### config.mk
export PLATFORM = asap7
export DESIGN_NAME = cordic_hyp_sqrt_core
export DESIGN_NICKNAME = d
export VERILOG_FILES = /design/src/rtl/cordic_pkg.sv /design/src/rtl/cordic_iter_sched.sv /design/src/rtl/cordic_hyp_sqrt_core.sv
export SDC_FILE = /design/constraint.sdc
export NUM_CORES = 1
export LEC_CHECK = 0
export ABC_AREA = 1
export BUFFER_PORTS_ARGS = -buffer_cell BUFx2_ASAP7_75t_R
export CAP_MARGIN = 10
export CORE_UTILIZATION = 39
export CORNER = WC
export CTS_CLUSTER_DIAMETER = 25
export DETAILED_ROUTE_END_ITERATION = 10
export PLACE_DENSITY = 0.65
export SLEW_MARGIN = 20
export SYNTH_ARGS = -nofsm -noshare
export SYNTH_HDL_FRONTEND = slang
export SYNTH_SLANG_ARGS = --single-unit
export TNS_END_PERCENT = 50
### constraint.sdc
# times in ps, capacitances in fF
create_clock -name clk -period 586 [get_ports clk]
set_input_delay 87.9 -clock clk [delete_from_list [all_inputs] [get_ports clk]]
set_output_delay 87.9 -clock clk [all_outputs]
set_load 3 [all_outputs]
### src/rtl/cordic_pkg.sv
// Shared constants for the hyperbolic-vectoring CORDIC square-root core.
// Contents: datapath widths, FSM state encoding, Q2.17 constants, and the
// 17-entry shift schedule (index 0 at the LSB) with its lookup function.
package cordic_pkg;

    localparam int unsigned W      = 20;  // signed datapath width
    localparam int unsigned FRAC   = 17;  // fractional bits (Q2.17)
    localparam int unsigned N_ITER = 17;  // iteration count
    localparam int unsigned SH_W   = 4;   // shift-amount width
    localparam int unsigned CNT_W  = 5;   // iteration counter width

    localparam logic [1:0] ST_IDLE = 2'd0;
    localparam logic [1:0] ST_ITER = 2'd1;
    localparam logic [1:0] ST_COMP = 2'd2;
    localparam logic [1:0] ST_FIN  = 2'd3;

    localparam logic [W-1:0] QUARTER = 20'h08000;  // +0.25
    localparam logic [W-1:0] MAX_IN  = 20'h40000;  // +2.0

    // Hyperbolic schedule 1,2,3,4,4,5..13,13,14,15; shifts 4 and 13 repeat for convergence.
    localparam logic [N_ITER*SH_W-1:0] SHIFT_SCHED = {
        4'd15, 4'd14, 4'd13, 4'd13, 4'd12, 4'd11, 4'd10, 4'd9,
        4'd8,  4'd7,  4'd6,  4'd5,  4'd4,  4'd4,  4'd3,  4'd2, 4'd1
    };

    // Schedule lookup; out-of-range indices return 0.
    function automatic logic [SH_W-1:0] sched_shift(input logic [CNT_W-1:0] idx);
        logic [SH_W-1:0] sh;
        sh = '0;
        for (int unsigned i = 0; i < N_ITER; i++) begin
            if (idx == CNT_W'(i)) sh = SHIFT_SCHED[i*SH_W +: SH_W];
        end
        return sh;
    endfunction

endpackage

### src/rtl/cordic_iter_sched.sv
// Iteration sequencer: counter register, schedule lookup, last-iteration flag.
// Ports:
//   clk, rst_n  clock, synchronous active-low reset
//   en_i        high in ITER; sh_amt_o reads 0 otherwise
//   clr_i       restart the count at 0
//   adv_i       advance one iteration (wraps to 0 after the last)
//   sh_amt_o    current shift index (combinational from the count)
//   last_o      count is at N_ITER-1
module cordic_iter_sched
    import cordic_pkg::*;
(
    input  logic            clk,
    input  logic            rst_n,
    input  logic            en_i,
    input  logic            clr_i,
    input  logic            adv_i,
    output logic [SH_W-1:0] sh_amt_o,
    output logic            last_o
);

    logic [CNT_W-1:0] count_q;
    logic [CNT_W-1:0] count_d;

    assign last_o   = (count_q == CNT_W'(N_ITER - 1));
    assign sh_amt_o = en_i ? sched_shift(count_q) : '0;

    // Next count: clear has priority, then advance with wrap at the last iteration.
    always_comb begin
        count_d = count_q;
        if (clr_i) begin
            count_d = '0;
        end else if (adv_i) begin
            count_d = last_o ? '0 : count_q + CNT_W'(1);
        end
    end

    always_ff @(posedge clk) begin
        if (!rst_n) count_q <= '0;
        else        count_q <= count_d;
    end

endmodule

### src/rtl/cordic_hyp_sqrt_core.sv
// Iterative hyperbolic-vectoring CORDIC computing sqrt(a) on a Q2.17 operand.
// Starts from x = a + 0.25, y = a - 0.25 so that x^2 - y^2 = a; after the
// schedule x holds K_h*sqrt(a). The shifters are external: this block drives
// sh_amt/x_q/y_q and consumes the shifted x_sh/y_sh the same cycle.
// Optional macro CORDIC_GAIN_COMP_EN adds a COMP cycle that multiplies by ~1/K_h.
// Ports:
//   clk, rst_n          clock, synchronous active-low reset
//   start, a_in         request and operand (sampled only in IDLE)
//   busy, done          busy in every non-IDLE state; done pulses in FIN
//   result, err         sqrt result (Q2.17) and out-of-range flag, held until next done
//   sh_amt, x_q, y_q    shift index and registers driven to the shifters
//   x_sh, y_sh          arithmetic x_q>>>sh_amt, y_q>>>sh_amt from the shifters
module cordic_hyp_sqrt_core
    import cordic_pkg::*;
(
    input  logic            clk,
    input  logic            rst_n,
    input  logic            start,
    input  logic [W-1:0]    a_in,
    output logic            busy,
    output logic            done,
    output logic [W-1:0]    result,
    output logic            err,
    output logic [SH_W-1:0] sh_amt,
    output logic [W-1:0]    x_q,
    output logic [W-1:0]    y_q,
    input  logic [W-1:0]    x_sh,
    input  logic [W-1:0]    y_sh
);

    logic [1:0]   state_q, state_d;
    logic [W-1:0] x_d, y_d;
    logic [W-1:0] result_q, result_d;
    logic         err_q, err_d;
    logic         busy_q, busy_d;
    logic         done_q, done_d;
    logic         clr_c, adv_c, last_c, in_range_c;

    assign busy   = busy_q;
    assign done   = done_q;
    assign result = result_q;
    assign err    = err_q;

    // Valid operands lie in (0, 2.0]; non-negative values compare correctly unsigned.
    assign in_range_c = !a_in[W-1] && (a_in != '0) && (a_in <= MAX_IN);

    cordic_iter_sched u_sched (
        .clk      (clk),
        .rst_n    (rst_n),
        .en_i     (state_q == ST_ITER),
        .clr_i    (clr_c),
        .adv_i    (adv_c),
        .sh_amt_o (sh_amt),
        .last_o   (last_c)
    );

`ifdef CORDIC_GAIN_COMP_EN
    localparam int unsigned SUM_W = W + 3;
    localparam logic signed [SUM_W-1:0] SAT_MAX = SUM_W'(20'h7FFFF);
    logic signed [SUM_W-1:0] x_ext_c, comp_sum_c;
    logic        [W-1:0]     comp_res_c;

    // x * (1 + 2^-3 + 2^-4 + 2^-6 + 2^-8 + 2^-11) ~= x / K_h, with headroom for saturation.
    always_comb begin
        x_ext_c    = {{(SUM_W-W){x_q[W-1]}}, x_q};
        comp_sum_c = x_ext_c + (x_ext_c >>> 3) + (x_ext_c >>> 4) + (x_ext_c >>> 6)
                   + (x_ext_c >>> 8) + (x_ext_c >>> 11);
        comp_res_c = (comp_sum_c > SAT_MAX) ? 20'h7FFFF : W'(comp_sum_c);
    end
`endif

    // Next-state and datapath control.
    always_comb begin
        state_d  = state_q;
        x_d      = x_q;
        y_d      = y_q;
        result_d = result_q;
        err_d    = err_q;
        clr_c    = 1'b0;
        adv_c    = 1'b0;

        case (state_q)
            ST_IDLE: begin
                if (start) begin
                    if (!in_range_c) begin
                        err_d    = 1'b1;
                        result_d = '0;
                        state_d  = ST_FIN;
                    end else begin
                        x_d     = a_in + QUARTER;
                        y_d     = a_in - QUARTER;
                        err_d   = 1'b0;
                        clr_c   = 1'b1;
                        state_d = ST_ITER;
                    end
                end
            end
            ST_ITER: begin
                adv_c = 1'b1;
                // Rotate towards y = 0; both updates read the old register values.
                if (y_q[W-1]) begin
                    x_d = x_q + y_sh;
                    y_d = y_q + x_sh;
                end else begin
                    x_d = x_q - y_sh;
                    y_d = y_q - x_sh;
                end
                if (last_c) begin
`ifdef CORDIC_GAIN_COMP_EN
                    state_d = ST_COMP;
`else
                    result_d = x_d;
                    state_d  = ST_FIN;
`endif
                end
            end
`ifdef CORDIC_GAIN_COMP_EN
            ST_COMP: begin
                result_d = comp_res_c;
                state_d  = ST_FIN;
            end
`endif
            ST_FIN: begin
                state_d = ST_IDLE;
            end
            default: begin
                state_d = ST_IDLE;
            end
        endcase

        busy_d = (state_d != ST_IDLE);
        done_d = (state_d == ST_FIN);
    end

    always_ff @(posedge clk) begin
        if (!rst_n) begin
            state_q  <= ST_IDLE;
            x_q      <= '0;
            y_q      <= '0;
            result_q <= '0;
            err_q    <= 1'b0;
            busy_q   <= 1'b0;
            done_q   <= 1'b0;
        end else begin
            state_q  <= state_d;
            x_q      <= x_d;
            y_q      <= y_d;
            result_q <= result_d;
            err_q    <= err_d;
            busy_q   <= busy_d;
            done_q   <= done_d;
        end
    end

endmodule

# Yosys cells after proc, flatten, opt, wreduce, memory -nomap -nowiden
# Index checks and enable logic that the tools add are counted.
[totals]
reg_bits = 70
word_cells = 91
output_inout_bits = 67
[classes]
mux = 40
order_cmp = 1
eq_ne = 22
add_sub_neg = 7
bitwise_logic = 1
n_reduce_logical = 12
[ops]
columns = ["operator", "n"]
rows = [
  ["2-to-1 mux 20 bit", 9],
  ["case mux 20 bit (2 select lines)", 3],
  ["adder 20 bit", 2],
  ["== test 5 x 4 -> 1 bit, second input constant", 8],
  ["2-to-1 mux 4 bit", 10],
  ["subtractor 20 bit", 2],
  ["adder 20 x 16 -> 20 bit, second input constant", 1],
  ["== test 5 x 3 -> 1 bit, second input constant", 4],
  ["<= comparator 20 x 19 -> 1 bit, second input constant", 1],
  ["nonzero test 20 bit", 1],
  ["subtractor 20 x 16 -> 20 bit, second input constant", 1],
  ["2-to-1 mux 3 bit", 5],
  ["== test 5 x 2 -> 1 bit, second input constant", 2],
  ["2-to-1 mux 2 bit", 5],
  ["!= test 2 bit, second input constant", 4],
  ["2-to-1 mux 1 bit", 6],
  ["adder 5 x 1 -> 5 bit, second input constant", 1],
  ["== test 5 x 1 -> 1 bit, second input constant", 1],
  ["== test 5 bit, second input constant", 1],
  ["zero test 5 bit", 1],
  ["2-to-1 mux 5 bit", 1],
  ["case mux 2 bit (2 select lines)", 1],
  ["AND reduction 4 bit", 1],
  ["nonzero test 2 bit", 2],
  ["other kinds (9)", 10],
]

# Logic depth before layout (Yosys ltp)
# Gate-level depths: netlist of the first run.
[depth]
depth_word = 19
depth_mapped = 18
mapped_depth_nobuf = 16

# By module
# A second synthesis of the first run with hierarchy kept.
[unflattened]
cells_unflattened = 1160
hier_area_um2 = 123.347
[modules_own_cells]
columns = ["mod", "seq_area_each_um2", "n_inst", "area_per_inst_um2", "cells_per_inst"]
rows = [
  ["cordic_hyp_sqrt_core", 18.371, 1, 116.596, 1102],
  ["cordic_iter_sched", 1.458, 1, 6.751, 58],
]

# Worst setup path before layout of the first run
# OpenSTA, ideal clock, no wires.
[synth_timing]
path_kind = "reg2reg"
start = "register y_q[19]"
end = "register y_q[11]"
setup_slack_ps = -85.9
arrival_ps = 641.9
required_time_ps = 556.0
stages_incl_launch_ff = 17
setup_time_ps = 30.0
path_cell_list = "DFFHQNx1 -> BUFx3 -> INVx1 -> BUFx3 -> BUFx6f -> AO21x1 -> FAx1 -> FAx1 -> INVx1 -> NOR3x1 -> AOI21x1 -> OAI21x1 -> NAND2x1 -> NAND2x1 -> AO21x1 -> AO21x1 -> AOI21x1"
[synth_between]
elab_chain_len = 2
[synth_rtl]
columns = ["element", "line", "rtl"]
rows = [
  ["start, declared", "cordic_hyp_sqrt_core.sv:26", "output logic [W-1:0] y_q,"],
  ["start signal, assigned", "cordic_hyp_sqrt_core.sv:147", "y_q <= y_d;"],
  ["2-to-1 mux 20 bit", "cordic_hyp_sqrt_core.sv:101", "if (y_q[W-1]) begin"],
  ["case mux 20 bit (2 select lines)", "cordic_hyp_sqrt_core.sv:82", "case (state_q)"],
]
# No other way between the ends.
# A chain may end at the register's enable or synchronous reset.

# Worst setup path after layout of the first run
[layout_timing]
start = "register y_q[19]"
end = "register y_q[18]"
# Same word-level chain as after synthesis.

==> run metrics, run 1 <==
post-route ant nets 0; Rows 64; Worst-Margin Slew 203 ps; synth unique cells 36; status finished with violations; Skew-Pair Late Insertion Delay 93 ps; Slew Viols, Final 0; PortBufs 129; Crit Path Max Fanout 5; CTS tree done; CTS buffer count 9; kind of critical path flip-flop to flip-flop; dpl hpwl 2580 um; switching power 228 uW; slowest CP cell DFFHQNx2; CP Launch Point y_q[19]; # fillers 1707; Initial Utilization 39.8%; RSZ-0062 raised after global routing true; worst-path cell chain OAI21x1 > AOI21x1 > AO21x1 > FAx1 > OR2x2 > AO21x1 > OAI21x1 > NAND2x1 > AOI21x1 > NAND2x1 > AOI21x1 > INVx1 > NOR2x1 > NOR3x1 > OAI21x1 > AOI21x1; WL final 3020 um; Clock Path Buffers 2; switching part of the total 42.9%; Largest stage delay, worst path 131 ps; # clock sinks 68; Syn Area/Cell 0.106 sq um; fin crit share 111%; Cell Pwr Density 3450 nW/um^2; critical path's most frequent cell AOI21x1; cts hold-fix bufs 0; GRT overflow 0; Setup WS post-layout -66.4 ps; syn_nets 1199; root buf cell BUFx4; vias in the first global route 9794; Worst EP arrival 725 ps; chip height 19.6 um; Die X 19.6 um; io pins 130; area delta synth->final 27.7%; Final min period 652 ps; Internal 301 uW; routability congestion estimate 0.584; Worst slew margin 36.5%; MaxCap Viol Count 0; multi-input logic area 89.6 sq um; Seq pwr share 25.7%; final hold vios 0; drt pass-1 iters 3; DRT iter0 DRCs 121; gr usage total 9.57%; final instance area 154 sq um; largest net degree at the start of global routing 31; layout cell share with drive strength beyond 1 36.2%; core area 302 sq um; #FFs+latches synth 68; synthesized area 120 sq um; Hold Path Class primary input to flip-flop; Gate Count Post-Synth 1132; RR Startpoint y_q[19]; register area share after synthesis 16.5%; final setup violation count 40; yosys warns 1; Comb pwr share 57.8%; # DRC 0; failing checks setup timing; fmax 1.53 GHz; LEAKAGE 1900 nW; Worst EP required 658 ps; first-pass GRT wire length 4760 um; Post-Route Setup TNS -1414 ps; Avg WL per Cell 1.86 um; full die area 383 sq um; CTS H-tree depth 3; Setup Skew 6.57 ps; DR vias 10600; critical path endpoint category flip-flop; hold path start a_in[13]; flip-flop and latch area 19.8 sq um; startpoint class of the critical path flip-flop; VDD IR-drop max 1.17 mV; clk slew on worst S/H paths 37 ps; ANT cells 0; clock power share 16.5%; Area after DPL 149 sq um; Avg Vias per Cell 6.57; final net count 1553
## cell usage in the layout (no fill, tap or decap), types with 17 or more instances in the layout
cell	count
BUFx2	316
INVx1	182
AOI21x1	168
NOR2x1	134
NAND2x1	120
OAI21x1	93
AO21x1	83
DFFHQNx1	67
BUFx3	49
AND2x2	46
NAND3x1	27
OA21x2	25
AND3x1	20
OR3x1	17
BUFx6f	17
## per-stage QoR
step / cells / utilization, % / worst slack [ps] / total power, mW / hold WS (ps)
2_1_floorplan: 1132 / - / -63.1 / 0.351 / 82.6
3_3_place_gp: 1580 / 49.2 / -52.2 / 0.434 / 85.9
3_5_place_dp: 1580 / 49.2 / -62.7 / 0.436 / 85.6
4_1_cts: 1605 / 50.4 / -56.8 / 0.527 / 34.5
5_1_grt: 1619 / 50.9 / -91.7 / 0.551 / 34.5
6_report: 1619 / 50.9 / -66.4 / 0.531 / 39.1
## cell type report
type / count / area share, %
Clock inverter: 2 / 0.0948
Timing Repair Buffer: 382 / 19.5
Clock buffer: 14 / 1.18
Multi-Input combinational cell: 833 / 58.3
Inverter: 192 / 5.60
Tap cell: 128 / 2.43
Sequential cell: 68 / 12.9
## what timing repair did
item / CTS / global route
setup buffers: 9 / 15
pin swaps: 22 / 42
resized for setup: 30 / 11
setup endpoints to repair: 43 / 44
## cells in the mapped netlist
| cell | count | area [sq um] |
|---|---|---|
| INVx1 | 189 | 8.27 |
| AOI21x1 | 168 | 19.6 |
| NOR2x1 | 138 | 12.1 |
| NAND2x1 | 123 | 10.8 |
| OAI21x1 | 93 | 10.8 |
| AO21x1 | 85 | 7.44 |
| DFFHQNx1 | 68 | 19.8 |
| AND2x2 | 47 | 4.11 |
| BUFx2 | 30 | 2.19 |
| NAND3x1 | 28 | 4.49 |
| OA21x2 | 25 | 2.55 |
| AND3x1 | 20 | 1.75 |
| OR3x1 | 17 | 1.49 |
| NOR3x1 | 13 | 2.08 |
| XOR2x2 | 13 | 2.08 |
| AOI221x1 | 9 | 1.84 |
| NAND2x2 | 9 | 1.31 |
| NOR2x2 | 7 | 1.02 |
| OR2x2 | 7 | 0.612 |
| BUFx3 | 6 | 0.525 |
| XNOR2x2 | 5 | 0.802 |
| AOI211x1 | 4 | 0.700 |
| FAx1 | 4 | 0.816 |
| OR4x1 | 4 | 0.408 |
| AO22x1 | 3 | 0.394 |
| AND4x1 | 2 | 0.204 |
| BUFx6f | 2 | 0.292 |
| INVx2 | 2 | 0.117 |
| MAJx2 | 2 | 0.262 |
| NAND3x2 | 2 | 0.583 |
| OA211x2 | 2 | 0.233 |
| AND3x4 | 1 | 0.204 |
| AO31x2 | 1 | 0.233 |
| BUFx4f | 1 | 0.117 |
| INVx4 | 1 | 0.0875 |
| OR5x1 | 1 | 0.117 |
## registers in the layout, summed over array words and instances (netlist names)
signal / count
done: 1
err: 1
result: 20
state_q: 1
u_sched.count_q: 5
x_q: 20
y_q: 20
## critical path, delay by kind of cell, from the launching register on
| family | cells | cell delay (ps) |
|---|---|---|
| AO/OA/AOI/OAI | 9 | 249 |
| flip-flops | 1 | 131 |
| buffers and inverters | 1 | 31 |
| AND/OR/NAND/NOR | 5 | 154 |
| adder cells (fa/ha/maj) | 1 | 63 |
## cell families (layout without fill, tap and decap cells)
kind of cell	count (synthesis)	after routing	share of synthesized area, %
AO/OA/AOI/OAI	390	390	36.4
XOR/XNOR	18	18	2.40
adder cells (fa/ha/maj)	6	6	0.896
buffers and inverters	231	590	9.62
flip-flops	68	68	16.5
AND/OR/NAND/NOR	419	419	34.2
## power groups by stage
stage / logic, mW / registers (mW) / clock network, mW
final: 0.307 / 0.136 / 0.0876
after global routing: 0.322 / 0.137 / 0.0914
after CTS: 0.303 / 0.136 / 0.0880
after detailed placement: 0.296 / 0.140 / 0
after global placement: 0.294 / 0.141 / 0
after floorplan: 0.214 / 0.137 / 0
## metal layers
metal / wire (um) / up-vias / track usage, %
M1: - / 4381 / -
M2: 1210 / 5680 / 23.0
M3: 1450 / 499 / 19.2
M4: 292 / 77 / 2.32
M5: 71 / 0 / 1.91
M6: 0 / 0 / 0
M7: 0 / - / 0
## worst paths after layout
| kind | depth (start not counted) | slack [ps] | endpoint |
|---|---|---|---|
| setup / recovery | 16 | -66 | y_q[18] |
| setup reg to reg | 16 | -66 | y_q[18] |
| hold reg to reg | 1 | 87 | x_q[1] |
| hold / removal | 3 | 39 | y_q[13] |
Power figures use the tool's default switching activity.
==> run 2, diff against run 1 <==
--- a/config.mk
+++ b/config.mk
@@ -5,9 +5,9 @@
 export SDC_FILE = /design/constraint.sdc
 export NUM_CORES = 1
 export LEC_CHECK = 0
-export ABC_AREA = 1
 export BUFFER_PORTS_ARGS = -buffer_cell BUFx2_ASAP7_75t_R
 export CAP_MARGIN = 10
+export CORE_ASPECT_RATIO = 0.8
 export CORE_UTILIZATION = 39
 export CORNER = WC
 export CTS_CLUSTER_DIAMETER = 25
==> run 2 against run 1 <==
The flow still finishes with violations (setup timing). Sequential cell count unchanged. Combinational power is 20% higher. Hold slack improved by 35 ps. Area after synthesis fell by 3.4%. Critical path depth decreased by 4. Critical endpoint is now x_q[11].
==> run metrics, run 2 <==
status finished with violations (unchanged); failing checks setup timing (unchanged); Reg2Reg Capture Point x_q[11] (was y_q[18]); Worst EP arrival 808 ps (was 725 ps); io pins 130 (unchanged); Cell Pwr Density 4030 nW/um^2 (was 3450 nW/um^2); VDD IR-drop max 1.58 mV (was 1.17 mV); drt pass-1 iters 4 (was 3); most frequent cells in the layout 313 x BUFx2, 97 x INVx1, 96 x XNOR2x2, 69 x AO21x1 (was 316 x BUFx2, 182 x INVx1, 168 x AOI21x1, 134 x NOR2x1, 120 x NAND2x1); multi-input logic area 85.7 sq um (was 89.6 sq um); CTS H-tree depth 3 (unchanged); synthesized area 116 sq um (was 120 sq um); routability congestion estimate 0.579 (was 0.584); startpoint class of the critical path flip-flop (unchanged); Final min period 733 ps (was 652 ps); RSZ-0062 raised after global routing true (unchanged); Clock Path Buffers 2 (unchanged); top_reg_cell synth DFFHQNx1 (unchanged); Skew-Pair Late Insertion Delay 96 ps (was 93 ps); LEAKAGE 1840 nW (was 1900 nW); CTS tree done (unchanged); Hold Path Class primary input to flip-flop (unchanged); critical path endpoint category flip-flop (unchanged); largest net degree at the start of global routing 40 (was 31); fin crit share 125% (was 111%); Worst EP required 661 ps (was 658 ps); most common cell after layout, fill and taps aside BUFx2 (unchanged); WL final 3020 um (about the same); Crit Path Max Fanout 5 (unchanged); Gate Count Post-Synth 994 (was 1132); post-synth top area cell DFFHQNx1 (unchanged); Area after DPL 141 sq um (was 149 sq um); area share of the leading cell type in the synthesized netlist 17.0% (was 16.5%); crit path capture x_q[11] (was y_q[18]); Post-Route Setup TNS -4347 ps (was -1414 ps); # fillers 1582 (was 1707); register area share after synthesis 17.0% (was 16.5%); GRT overflow 0 (unchanged); Synth area leaders DFFHQNx1 17%, XNOR2x2 13%, OA21x2 5.8% (was DFFHQNx1 16%, AOI21x1 16%, NOR2x1 10%); worst r2r path cells 12 (was 16); flip-flop and latch area 19.9 sq um (was 19.8 sq um); MaxCap Viol Count 0 (unchanged); core area 291 sq um (was 302 sq um); clk slew on worst S/H paths 39 ps (was 37 ps); RR Startpoint y_q[19] (unchanged); # DRC 0 (unchanged); full die area 372 sq um (was 383 sq um); Avg Vias per Cell 7.24 (was 6.57); gr usage total 9.67% (was 9.57%); Rows 56 (was 64); synth unique cells 41 (was 36); yosys warns 1 (unchanged); PortBufs 129 (unchanged); first-pass GRT wire length 4600 um (was 4760 um); Initial Utilization 39.9% (was 39.8%); Syn Area/Cell 0.117 sq um (was 0.106 sq um); most frequent cell after synthesis INVx1 (unchanged); fmax 1.36 GHz (was 1.53 GHz); vias in the first global route 8995 (was 9794); cell depth of the worst hold path 4 (was 3); Die X 21.3 um (was 19.6 um); post-route ant nets 0 (unchanged); Setup Skew 7.23 ps (was 6.57 ps); chip height 17.4 um (was 19.6 um); final net count 1340 (was 1553); ANT cells 0 (unchanged); Avg WL per Cell 2.17 um (was 1.86 um); CTS buffer count 9 (unchanged); DR vias 10100 (was 10600); Commonest cells post-synth 99 x INVx1, 96 x XNOR2x2, 81 x BUFx2 (was 189 x INVx1, 168 x AOI21x1, 138 x NOR2x1); final hold vios 0 (unchanged); Worst-Margin Slew 166 ps (was 203 ps); final core utilization 48.9% (was 50.9%); #FFs+latches synth 68 (unchanged); kind of critical path flip-flop to flip-flop (unchanged); layout cell share with drive strength beyond 1 58.8% (was 36.2%); CP Launch Point y_q[19] (unchanged); # clock sinks 68 (unchanged); Worst slew margin 48.2% (was 36.5%); pre-CTS WS -153 ps (was -62.7 ps); DRT iter0 DRCs 221 (was 121); area delta synth->final 22.6% (was 27.7%); root buf cell BUFx4 (unchanged); Hold WS 74.0 ps (was 39.1 ps); final instance area 143 sq um (was 154 sq um); final setup violation count 48 (was 40); reg2reg setup slack -147 ps (was -66 ps); dpl hpwl 2490 um (was 2580 um); Setup WS post-layout -147 ps (was -66.4 ps); Slew Viols, Final 0 (unchanged); syn_nets 1061 (was 1199); Synth async-reset ratio 0% (unchanged)
==> run 2: cells by family (layout without fill, tap and decap cells) <==
family | after synthesis | in the layout | share of synthesized area (%)
AND/OR/NAND/NOR | 312 | 312 | 24.8
AO/OA/AOI/OAI | 279 | 279 | 28.7
buffers and inverters | 187 | 471 | 9.42
XOR/XNOR | 123 | 123 | 17.0
flip-flops | 68 | 68 | 17.0
adder cells (fa/ha/maj) | 25 | 25 | 3.07
==> run 2: critical path, stage by stage, from the launching register on <==
cell	delay, ps
DFFHQNx3	128
NAND2x2	29
XNOR2x2	60
FAx1	51
FAx1	62
MAJx2	58
OA211x2	49
OR4x1	60
AO21x2	57
AO21x1	45
XNOR2x2	47
AO21x1	27
OA211x2	38
==> run 2: layout make-up <==
cell class	count	share of cell area, %
multi-input cells	739	60.1
clock inverters	7	0.440
well taps	112	2.29
clock buffers	9	0.644
flip-flops and latches	68	13.9
inverters	99	3.07
repair buffers	356	19.5
==> run 2: layer usage <==
layer,wire length [um],track usage [%],up-vias
M1,-,-,4001
M2,1270,24.4,5436
M3,1350,18.2,541
M4,309,2.77,89
M5,80,1.79,0
M6,0,0,0
M7,0,0,-
==> run 2: how the worst min path moves through the flow <==
stage / to / start
after global placement: result[14] / result[14]
after CTS: y_q[1] / a_in[1]
after global routing: x_q[1] / a_in[1]
after detailed placement: result[14] / result[14]
after floorplan: x_q[1] / x_q[1]
final: y_q[1] / a_in[1]
==> run 2: through the flow <==
step | instances | power (mW)
global placement | 1371 | 0.503
finish | 1390 | 0.575
global route | 1390 | 0.597
detailed placement | 1371 | 0.505
floorplan | 994 | 0.414
CTS | 1390 | 0.576
==> run 2: timing repair <==
item | 4_1_cts | 5_1_grt
endpoints found under the setup margin | 50 | 51
setup buffers | 3 | 0
hold endpoints to repair | 0 | 0
resized for setup | 8 | 2
hold buffers | 0 | 0
pin swaps | 7 | 4
==> run 2: where the power goes <==
| group | internal (mW) | switching [mW] |
|---|---|---|
| combinational | 0.203 | 0.162 |
| clock | 0.0268 | 0.0445 |
| sequential | 0.124 | 0.0116 |
==> run 3, diff against run 2 <==
--- a/config.mk
+++ b/config.mk
@@ -12,7 +12,6 @@
 export CORNER = WC
 export CTS_CLUSTER_DIAMETER = 25
 export DETAILED_ROUTE_END_ITERATION = 10
-export PLACE_DENSITY = 0.65
 export SLEW_MARGIN = 20
 export SYNTH_ARGS = -nofsm -noshare
 export SYNTH_HDL_FRONTEND = slang
==> run 3 against run 2 <==
Largest cell class unchanged. Largest power group unchanged. Global-route usage grew 0.13 points. Clock power up 54%. Sequential cell count stayed put. Critical path depth stayed put. Final cell count rose by 1.1%. Sequential share of layout area is 0.22 points lower. Via count rose by 1.8%. Sequential power about the same. Fmax is 2.1% higher. The flow still finishes with violations (setup timing).
==> run metrics, run 3 (same netlist as run 2, synthesis figures left out) <==
DRT iter0 DRCs 223 (was 221); final setup violation count 49 (was 48); placed insts 1369 (was 1371); fmax 1.39 GHz (was 1.36 GHz); Setup Skew 6.85 ps (was 7.23 ps); Setup WS post-layout -132 ps (was -147 ps); RSZ-0062 raised after global routing true (unchanged); Hold Path Class primary input to flip-flop (unchanged); Worst-Margin Slew 188 ps (was 166 ps); final non-filler cell total 1405 (was 1390); final net count 1355 (was 1340); worst r2r path cells 12 (unchanged); most common cell after layout, fill and taps aside BUFx2 (unchanged); Avg WL per Cell 2.20 um (was 2.17 um); io pins 130 (unchanged); drt pass-1 iters 4 (unchanged); # clock sinks 68 (unchanged); cts hold-fix bufs 0 (unchanged); # fillers 1600 (was 1582); Slew Viols, Final 0 (unchanged); M2 Routed Length 1340 um (was 1270 um); first-pass GRT wire length 4630 um (was 4600 um); full die area 372 sq um (unchanged); Worst EP required 663 ps (was 661 ps); Cell Pwr Density 4280 nW/um^2 (was 4030 nW/um^2); Die X 21.3 um (unchanged); vias in the first global route 8872 (was 8995); critical path endpoint category flip-flop (unchanged); LEAKAGE 1890 nW (was 1840 nW); most frequent cells in the layout 324 x BUFx2, 97 x INVx1, 96 x XNOR2x2, 69 x AO21x1 (was 313 x BUFx2, 97 x INVx1, 96 x XNOR2x2, 69 x AO21x1); chip height 17.4 um (unchanged); clk slew on worst S/H paths 37 ps (was 39 ps); dpl hpwl 2490 um (about the same); gr usage total 9.80% (was 9.67%); # DRC 0 (unchanged); kind of critical path flip-flop to flip-flop (unchanged); CTS buffer count 9 (unchanged); CTS tree done (unchanged); routability congestion estimate 0.578 (was 0.579); startpoint class of the critical path flip-flop (unchanged); DR vias 10200 (was 10100); DR WL M4 288 um (was 309 um); Post-Route Setup TNS -3875 ps (was -4347 ps); Skew-Pair Late Insertion Delay 98 ps (was 96 ps); WL M3 1380 um (was 1350 um); Clock Path Buffers 2 (unchanged); PortBufs 129 (unchanged); layout cell share with drive strength beyond 1 59.4% (was 58.8%); MaxCap Viol Count 0 (unchanged); WL final 3090 um (was 3020 um); post-route ant nets 0 (unchanged); Avg Vias per Cell 7.29 (was 7.24); pre-CTS WS -156 ps (was -153 ps); Initial Utilization 39.9% (unchanged); Crit Path Max Fanout 5 (unchanged); GRT overflow 0 (unchanged); VDD IR-drop max 1.58 mV (about the same); core area 291 sq um (unchanged); final hold vios 0 (unchanged); status finished with violations (unchanged); Area after DPL 140 sq um (was 141 sq um); largest net degree at the start of global routing 33 (was 40); root buf cell BUFx4 (unchanged); Final min period 718 ps (was 733 ps); fin crit share 123% (was 125%); Rows 56 (unchanged); final instance area 145 sq um (was 143 sq um); cell depth of the worst hold path 2 (was 4); Worst EP arrival 795 ps (was 808 ps); ANT cells 0 (unchanged); CTS H-tree depth 3 (unchanged); Worst slew margin 41.3% (was 48.2%); area delta synth->final 24.6% (was 22.6%); failing checks setup timing (unchanged)
run 3: cell count changes in the layout (fill, tap and decap cells not counted), sizes merged:
cell | previous run | this run
BUF | 365 | 383
INV | 106 | 103
run 3: per-stage QoR:
stage | util, % | hold slack, ps | power (mW)
2_1_floorplan | - | 82.5 | 0.414
3_3_place_gp | 47.9 | 87.6 | 0.501
3_5_place_dp | 47.9 | 85.6 | 0.502
4_1_cts | 49.6 | 63.2 | 0.619
5_1_grt | 49.7 | 61.3 | 0.641
6_report | 49.7 | 65.1 | 0.620
run 3: layout make-up:
type                    instances  area [sq um]  share of cell area [%]
multi-input cells             739          85.9                    59.2
repair buffers                371          29.0                    20.0
flip-flops and latches         68          19.9                    13.7
inverters                      99          4.37                    3.02
well taps                     112          3.27                    2.25
clock buffers                  12          2.23                    1.54
clock inverters                 4         0.365                   0.251
run 3: metal layers:
layer	up-vias	share of wire (%)	global-route usage (%)
M7	-	0	0
M6	0	0	0
M5	0	2.7	1.98
M4	92	9.3	2.44
M3	566	45	18.1
M2	5556	43	25.1
M1	4032	-	-
run 3: final timing paths:
| path | startpoint | endpoint | slack, ps |
|---|---|---|---|
| worst min-delay path | rst_n | state_q[0] | 65 |
| worst min register to register | y_q[1] | y_q[1] | 88 |
| worst max-delay path | y_q[19] | x_q[11] | -132 |
| worst max register to register | y_q[19] | x_q[11] | -132 |
run 3: what timing repair did:
action,CTS,global route
setup buffers,15,5
resized for setup,29,5
gates cloned,1,1
endpoints found under the setup margin,47,53
pin swaps,42,22
run 3: where the power goes:
| group | internal (mW) | switching [mW] | total (mW) |
|---|---|---|---|
| Clock | 0.0647 | 0.0451 | 0.110 |
| Combinational | 0.208 | 0.165 | 0.374 |
| Sequential | 0.124 | 0.0113 | 0.136 |
| Total | 0.397 | 0.221 | 0.620 |
run 3: critical path, stage by stage, from the launching register on:
cell and delay [ps]:
DFFHQNx3 122, NAND2x2 28, XNOR2x2 58, FAx1 49, FAx1 62, MAJx2 58, OA211x2 49, OR4x1 60
AO21x2 56, AO21x1 43, XNOR2x2 47, AO21x1 26, OA211x2 38
